--- src/rtl/tea_cipher_core_if.sv ---
// Handshake, data and configuration bundle for tea_cipher_core.
interface tea_cipher_core_if #(
  parameter int W = 32
) ();
  logic             mode;
  logic [2:0]       round;
  logic [W-1:0]     delta;
  logic [4*W-1:0]   key;
  logic             in_valid;
  logic             in_ready;
  logic [2*W-1:0]   in_data;
  logic             out_valid;
  logic             out_ready;
  logic [2*W-1:0]   out_data;
  logic             busy;

  modport master (
    output mode, round, delta, key, in_valid, in_data, out_ready,
    input  in_ready, out_valid, out_data, busy
  );

  modport slave (
    input  mode, round, delta, key, in_valid, in_data, out_ready,
    output in_ready, out_valid, out_data, busy
  );
endinterface

--- src/rtl/tea_cipher_core.sv ---
// Iterative TEA encrypt/decrypt core: one round per clock, valid/ready on both
// sides, with a one-entry output register so a new block can run while the
// previous result is still waiting to be taken.
module tea_cipher_core #(
  parameter int W   = 32,
  parameter int SHL = 4,
  parameter int SHR = 5
) (
  input logic              clk,
  input logic              rst,
  tea_cipher_core_if.slave bus
);

  typedef enum logic [1:0] {
    S_IDLE,
    S_RUN,
    S_WAIT
  } state_t;

  state_t           state_q, state_d;
  logic [W-1:0]     x_q, x_d;
  logic [W-1:0]     y_q, y_d;
  logic [W-1:0]     sum_q, sum_d;
  logic [W-1:0]     delta_q, delta_d;
  logic [4*W-1:0]   key_q, key_d;
  logic             mode_q, mode_d;
  logic [7:0]       cnt_q, cnt_d;
  logic [2*W-1:0]   out_q, out_d;
  logic             ov_q, ov_d;

  logic [W-1:0]     k0, k1, k2, k3;
  logic [W-1:0]     esum, ex, ey, dsum, dx, dy;
  logic [W-1:0]     rx, ry, rsum;
  logic             out_free;

  assign k0 = key_q[W-1:0];
  assign k1 = key_q[2*W-1:W];
  assign k2 = key_q[3*W-1:2*W];
  assign k3 = key_q[4*W-1:3*W];

  function automatic logic [W-1:0] mix(input logic [W-1:0] v,
                                       input logic [W-1:0] s,
                                       input logic [W-1:0] ka,
                                       input logic [W-1:0] kb);
    return ((v << SHL) + ka) ^ (v + s) ^ ((v >> SHR) + kb);
  endfunction

  // One TEA round in each direction; mode selects which result is used.
  always_comb begin
    esum = sum_q + delta_q;
    ex   = x_q + mix(y_q, esum, k0, k1);
    ey   = y_q + mix(ex, esum, k2, k3);
    dy   = y_q - mix(x_q, sum_q, k2, k3);
    dx   = x_q - mix(dy, sum_q, k0, k1);
    dsum = sum_q - delta_q;
    rx   = mode_q ? dx : ex;
    ry   = mode_q ? dy : ey;
    rsum = mode_q ? dsum : esum;
  end

  // Next-state, datapath and output-register control.
  always_comb begin
    state_d  = state_q;
    x_d      = x_q;
    y_d      = y_q;
    sum_d    = sum_q;
    delta_d  = delta_q;
    key_d    = key_q;
    mode_d   = mode_q;
    cnt_d    = cnt_q;
    out_d    = out_q;
    ov_d     = ov_q;
    out_free = !ov_q || bus.out_ready;

    // A pop with no load clears the slot; a load below overrides this.
    if (ov_q && bus.out_ready) ov_d = 1'b0;

    case (state_q)
      S_IDLE: begin
        if (bus.in_valid) begin
          x_d     = bus.in_data[W-1:0];
          y_d     = bus.in_data[2*W-1:W];
          key_d   = bus.key;
          delta_d = bus.delta;
          mode_d  = bus.mode;
          cnt_d   = 8'd1 << bus.round;
          sum_d   = bus.mode ? (bus.delta << bus.round) : '0;
          state_d = S_RUN;
        end
      end
      S_RUN: begin
        x_d   = rx;
        y_d   = ry;
        sum_d = rsum;
        cnt_d = cnt_q - 8'd1;
        if (cnt_q == 8'd1) begin
          if (out_free) begin
            out_d   = {ry, rx};
            ov_d    = 1'b1;
            state_d = S_IDLE;
          end else begin
            state_d = S_WAIT;
          end
        end
      end
      S_WAIT: begin
        if (out_free) begin
          out_d   = {y_q, x_q};
          ov_d    = 1'b1;
          state_d = S_IDLE;
        end
      end
      default: state_d = S_IDLE;
    endcase
  end

  // State and datapath registers.
  always_ff @(posedge clk or posedge rst) begin
    if (rst) begin
      state_q <= S_IDLE;
      x_q     <= '0;
      y_q     <= '0;
      sum_q   <= '0;
      delta_q <= '0;
      key_q   <= '0;
      mode_q  <= 1'b0;
      cnt_q   <= '0;
      out_q   <= '0;
      ov_q    <= 1'b0;
    end else begin
      state_q <= state_d;
      x_q     <= x_d;
      y_q     <= y_d;
      sum_q   <= sum_d;
      delta_q <= delta_d;
      key_q   <= key_d;
      mode_q  <= mode_d;
      cnt_q   <= cnt_d;
      out_q   <= out_d;
      ov_q    <= ov_d;
    end
  end

  assign bus.in_ready  = (state_q == S_IDLE) && !rst;
  assign bus.out_valid = ov_q;
  assign bus.out_data  = out_q;
  assign bus.busy      = (state_q == S_RUN) || (state_q == S_WAIT);

endmodule

--- src/flat_wrapper.sv ---
// flat-port wrapper written by rule: the top's interface ports become plain ports
module tea_cipher_core_flat 
#(
  parameter int W   = 32,
  parameter int SHL = 4,
  parameter int SHR = 5
)
  (clk, rst, bus_mode, bus_round, bus_delta, bus_key, bus_in_valid, bus_in_data, bus_out_ready, bus_in_ready, bus_out_valid, bus_out_data, bus_busy);
  tea_cipher_core_if #(.W(W)) bus_i ();
  input logic clk;
  input logic rst;
  input wire logic [$bits(bus_i.mode)-1:0] bus_mode;
  input wire logic [$bits(bus_i.round)-1:0] bus_round;
  input wire logic [$bits(bus_i.delta)-1:0] bus_delta;
  input wire logic [$bits(bus_i.key)-1:0] bus_key;
  input wire logic [$bits(bus_i.in_valid)-1:0] bus_in_valid;
  input wire logic [$bits(bus_i.in_data)-1:0] bus_in_data;
  input wire logic [$bits(bus_i.out_ready)-1:0] bus_out_ready;
  output wire logic [$bits(bus_i.in_ready)-1:0] bus_in_ready;
  output wire logic [$bits(bus_i.out_valid)-1:0] bus_out_valid;
  output wire logic [$bits(bus_i.out_data)-1:0] bus_out_data;
  output wire logic [$bits(bus_i.busy)-1:0] bus_busy;
  assign bus_i.mode = bus_mode;
  assign bus_i.round = bus_round;
  assign bus_i.delta = bus_delta;
  assign bus_i.key = bus_key;
  assign bus_i.in_valid = bus_in_valid;
  assign bus_i.in_data = bus_in_data;
  assign bus_i.out_ready = bus_out_ready;
  assign bus_in_ready = bus_i.in_ready;
  assign bus_out_valid = bus_i.out_valid;
  assign bus_out_data = bus_i.out_data;
  assign bus_busy = bus_i.busy;
  tea_cipher_core #(.W(W), .SHL(SHL), .SHR(SHR)) u_core (.clk(clk), .rst(rst), .bus(bus_i));
endmodule
--- config.mk ---
export PLATFORM = asap7
export DESIGN_NAME = tea_cipher_core_flat
export DESIGN_NICKNAME = d
export VERILOG_FILES = /design/src/rtl/tea_cipher_core_if.sv /design/src/rtl/tea_cipher_core.sv /design/src/flat_wrapper.sv
export SDC_FILE = /design/constraint.sdc
export NUM_CORES = 2
export LEC_CHECK = 0
export BUFFER_PORTS_ARGS = -buffer_cell BUFx2_ASAP7_75t_R
export CORE_MARGIN = 1
export CORE_UTILIZATION = 68
export CORNER = TC
export CTS_CLUSTER_SIZE = 20
export DETAILED_ROUTE_END_ITERATION = 7
export GPL_TIMING_DRIVEN = 0
export PLACE_DENSITY_LB_ADDON = 0.3
export SYNTH_ARGS = -nofsm -noshare
export SYNTH_HDL_FRONTEND = slang
export SYNTH_SLANG_ARGS = --single-unit
export TNS_END_PERCENT = 50
--- constraint.sdc ---
# times in ps, capacitances in fF
create_clock -name clk -period 2750 [get_ports clk]
set_input_delay 275 -clock clk [delete_from_list [all_inputs] [get_ports clk]]
set_output_delay 275 -clock clk [all_outputs]
set_load 5 [all_outputs]
==> summary.md <==
| Metric | Value |
|---|---|
| Slew HR | 9.572% |
| Max Cap Viol | 0 |
| Synth area leader | XNOR2x2 |
| Layout area overhead | 7.505% |
| DRT Wirelength | 27.27 mm |
| # setup viols final | 0 |
| Final hold viol count | 0 |
| Reg clk slew, reported paths | 17 ps |
| Largest net degree at the start of global routing | 56 |
| Skew-Pair Late Insertion Delay | 111 ps |
| Prevailing post-synth register cell | DFFASRHQNx1 |
| Worst setup path category | flip-flop to flip-flop |
| Crit start category | flip-flop |
| CP Capture Point | u_core.bus.out_data[62]$_DFFE_PP0P_ |
| Setup Skew | 15.79 ps |
| RR Endpoint | u_core.bus.out_data[62]$_DFFE_PP0P_ |
| Clock buffer depth | 3 |
| Ports | 299 |
| Synth top area share | 19.06% |
| Critical path depth | 45 |
| Worst slew pin tran | 289.4 ps |
| DRT M2 WL | 6.793 mm |
| Period minus WS final | 1881 ps |
| RSZ-0062 raised after global routing | false |
| Drt first-iter violations | 1952 |
| Final nets | 6865 |
| Unique cell type count in the Yosys netlist | 54 |
| CTS Hold Bufs | 0 |
| TritonCTS clock tree | done |
| Ys async rst share | 100.0% |
| DIE WIDTH | 35.41 µm |
| Num CTS Buffers | 23 |
| Vias per cell | 9.571 |
| Fmax | 531.7 MHz |
| Slowest CP cell | FAx1 |
| Outcome | complete, no violations |
| Seq cells post-synth | 332 |
| Crit path DAT | 1969 ps |
| # rows | 123 |
| Resized Gates After CTS | 0 |
| Endpoint kind of the worst setup timing path | flip-flop |
| Routed len/inst | 3.949 µm |
| Crit path buf inv count | 4 |
| Syn Inst Count | 5925 |
| M3 WL | 12.83 mm |
| Setup slack, reg-to-reg | 869 ps |
| Worst Hold Class | flip-flop to flip-flop |
| Reg2reg start | u_core.sum_q[1]$_DFFE_PP0P_ |
| Ant. Diodes | 0 |
| Slowest Stage Delay on Critical Path | 126 ps |
| Root buf cell | BUFx8 |
| Die ar. | 1254 µm² |
| Routability-driven placement congestion ratio | 0.7324 |
| Via count | 66094 |
| Detailed-router iteration count before antenna repair | 6 |
| DRC violations left | 0 |
| Crit-path most repeated cell | MAJx2 |
| First-pass GRT wire length | 36.91 mm |
| ANT nets after route | 0 |
| Sink Count | 332 |
| Final Max Slew Viols | 0 |
| Initial cell density of the core | 68.49% |
| Htree depth | 1 |
| Vias in the first global route | 54855 |
| Worst r2r path cells | 45 |
| Top cells by count, synth | XNOR2x2, MAJx2, OA21x2 |
| Synthesized area per cell | 0.1281 µm² |
| Sequential share of the synthesized area | 16.58% |
| Top Family by Delay on Critical Path | adder cells |
| DR WL M4 | 5.311 mm |
| Worst Setup SP | u_core.sum_q[1]$_DFFE_PP0P_ |
| Synth top area cells | XNOR2x2, DFFASRHQNx1, MAJx2 |
| Tcrit/Tclk final | 68.39% |
| Required @ worst endpoint | 2838 ps |
| Die height | 35.41 µm |
| GRT overflow | 0 |
| Yosys warns | 1 |
| Hpwl dp | 22.17 mm |
| # Post-CTS Setup Buffers | 0 |
| TNS Setup | 0 ps |
| Maximum fanout along the worst path | 7 |
| Port Buffer Count | 296 |
| Share of cells above drive strength 1 | 54.99% |
| Placeable Area | 1108 µm² |
| Top-count cell post-synth | XNOR2x2 |
| Post-Syn Area | 759.0 µm² |
| GRT Util Overall | 24.85% |
[logic make-up (layout without fill, tap and decap cells)]
logic type / count (synthesis) / in the layout / synth area share, %
DFF: 332 / 332 / 16.58
adders and majority gates: 489 / 489 / 8.934
xor gates and xnor gates: 1120 / 1120 / 23.68
and+or+nand+nor: 1645 / 1645 / 19.99
AOI/OAI and AO/OA: 1576 / 1576 / 24.72
other: 1 / 332 / 0.005763
buffers and inverters: 762 / 1104 / 6.097
[sequential cells by signal, indices dropped and copies added, names as in the netlist]
signal and cells:
u_core.mode_q 1, u_core.delta_q 32, u_core.cnt_q 8, u_core.y_q 32, u_core.x_q 32, u_core.sum_q 32
u_core.state_q 2, u_core.bus.out_valid 1, u_core.key_q 128, u_core.bus.out_data 64
[through the flow]
stage | instances | utilization [%] | hold slack, ps | instance area (µm²) | setup slack (ps)
finish | 6906 | 73.63 | 57.80 | 816.0 | 869.3
floorplan | 6256 | - | 55.08 | 773.5 | 1014
CTS | 6906 | 73.63 | 57.63 | 816.0 | 903.2
detailed placement | 6866 | 72.79 | 57.94 | 806.7 | 912.2
global route | 6906 | 73.63 | 58.56 | 816.0 | 862.1
global placement | 6860 | 72.55 | 56.95 | 804.1 | 581.9
[cell type report]
class / count / area [µm²]
Sequential cell: 332 / 125.9
Inverter: 358 / 15.72
Multi-Input combinational cell: 4830 / 586.9
Buffer: 404 / 30.60
Timing Repair Buffer: 302 / 24.20
Tap cell: 308 / 8.981
Tie cell: 332 / 14.52
Clock inverter: 11 / 1.648
Fill cell: 5787 / 292.3
Clock buffer: 29 / 7.611
[routing by layer]
| layer | up-vias | part of all wire [%] | global-route usage [%] |
|---|---|---|---|
| M1 | 21468 | - | - |
| M2 | 35144 | 25 | 48.93 |
| M3 | 7979 | 47 | 50.66 |
| M4 | 1399 | 19 | 10.44 |
| M5 | 82 | 8.1 | 11.64 |
| M6 | 22 | 0.20 | 0 |
| M7 | - | 0.21 | 0.4495 |
[cell usage in the layout (no fill, tap or decap), types with 20 or more instances in the layout]
cell type / synthesis / routed
INVx1: 357 / 356
AOI211x1: 30 / 30
NAND3x1: 30 / 30
AO32x1: 25 / 25
OAI22x1: 20 / 20
OR5x1: 23 / 23
AOI21x1: 116 / 116
OR4x1: 83 / 83
XOR2x2: 212 / 212
OA31x2: 34 / 34
AO211x2: 42 / 42
OA22x2: 43 / 43
AO22x1: 59 / 59
AO21x1: 350 / 350
OA21x2: 427 / 427
FAx1: 50 / 50
MAJx2: 439 / 439
AOI22x1: 30 / 30
AND4x1: 71 / 71
XNOR2x2: 902 / 902
OAI21x1: 106 / 106
OR3x1: 189 / 189
AND3x1: 129 / 129
NOR3x1: 30 / 30
BUFx16f: 0 / 20
AO221x1: 70 / 70
OR2x2: 311 / 311
DFFASRHQNx1: 332 / 332
NOR2x1: 150 / 150
OA211x2: 158 / 158
AND2x2: 258 / 258
NAND2x1: 353 / 353
BUFx3: 24 / 24
TIEHIx1: 1 / 332
BUFx2: 365 / 665
[how the worst min path moves through the flow]
stage | slack (ps) | cells past startpoint | end | startpoint
after floorplan | 55 | 1 | u_core.bus.out_data[16]$_DFFE_PP0P_ | u_core.bus.out_data[16]$_DFFE_PP0P_
after global placement | 57 | 1 | u_core.bus.out_data[56]$_DFFE_PP0P_ | u_core.bus.out_data[56]$_DFFE_PP0P_
after detailed placement | 58 | 1 | u_core.bus.out_data[56]$_DFFE_PP0P_ | u_core.bus.out_data[56]$_DFFE_PP0P_
after CTS | 58 | 1 | u_core.bus.out_data[56]$_DFFE_PP0P_ | u_core.bus.out_data[56]$_DFFE_PP0P_
after global routing | 59 | 1 | u_core.bus.out_data[56]$_DFFE_PP0P_ | u_core.bus.out_data[56]$_DFFE_PP0P_
final | 58 | 1 | u_core.bus.out_data[31]$_DFFE_PP0P_ | u_core.bus.out_data[31]$_DFFE_PP0P_
Power is left out: the tool's default activity adds up to more than one toggle a clock period on the data nets, which glitch-free logic cannot reach.
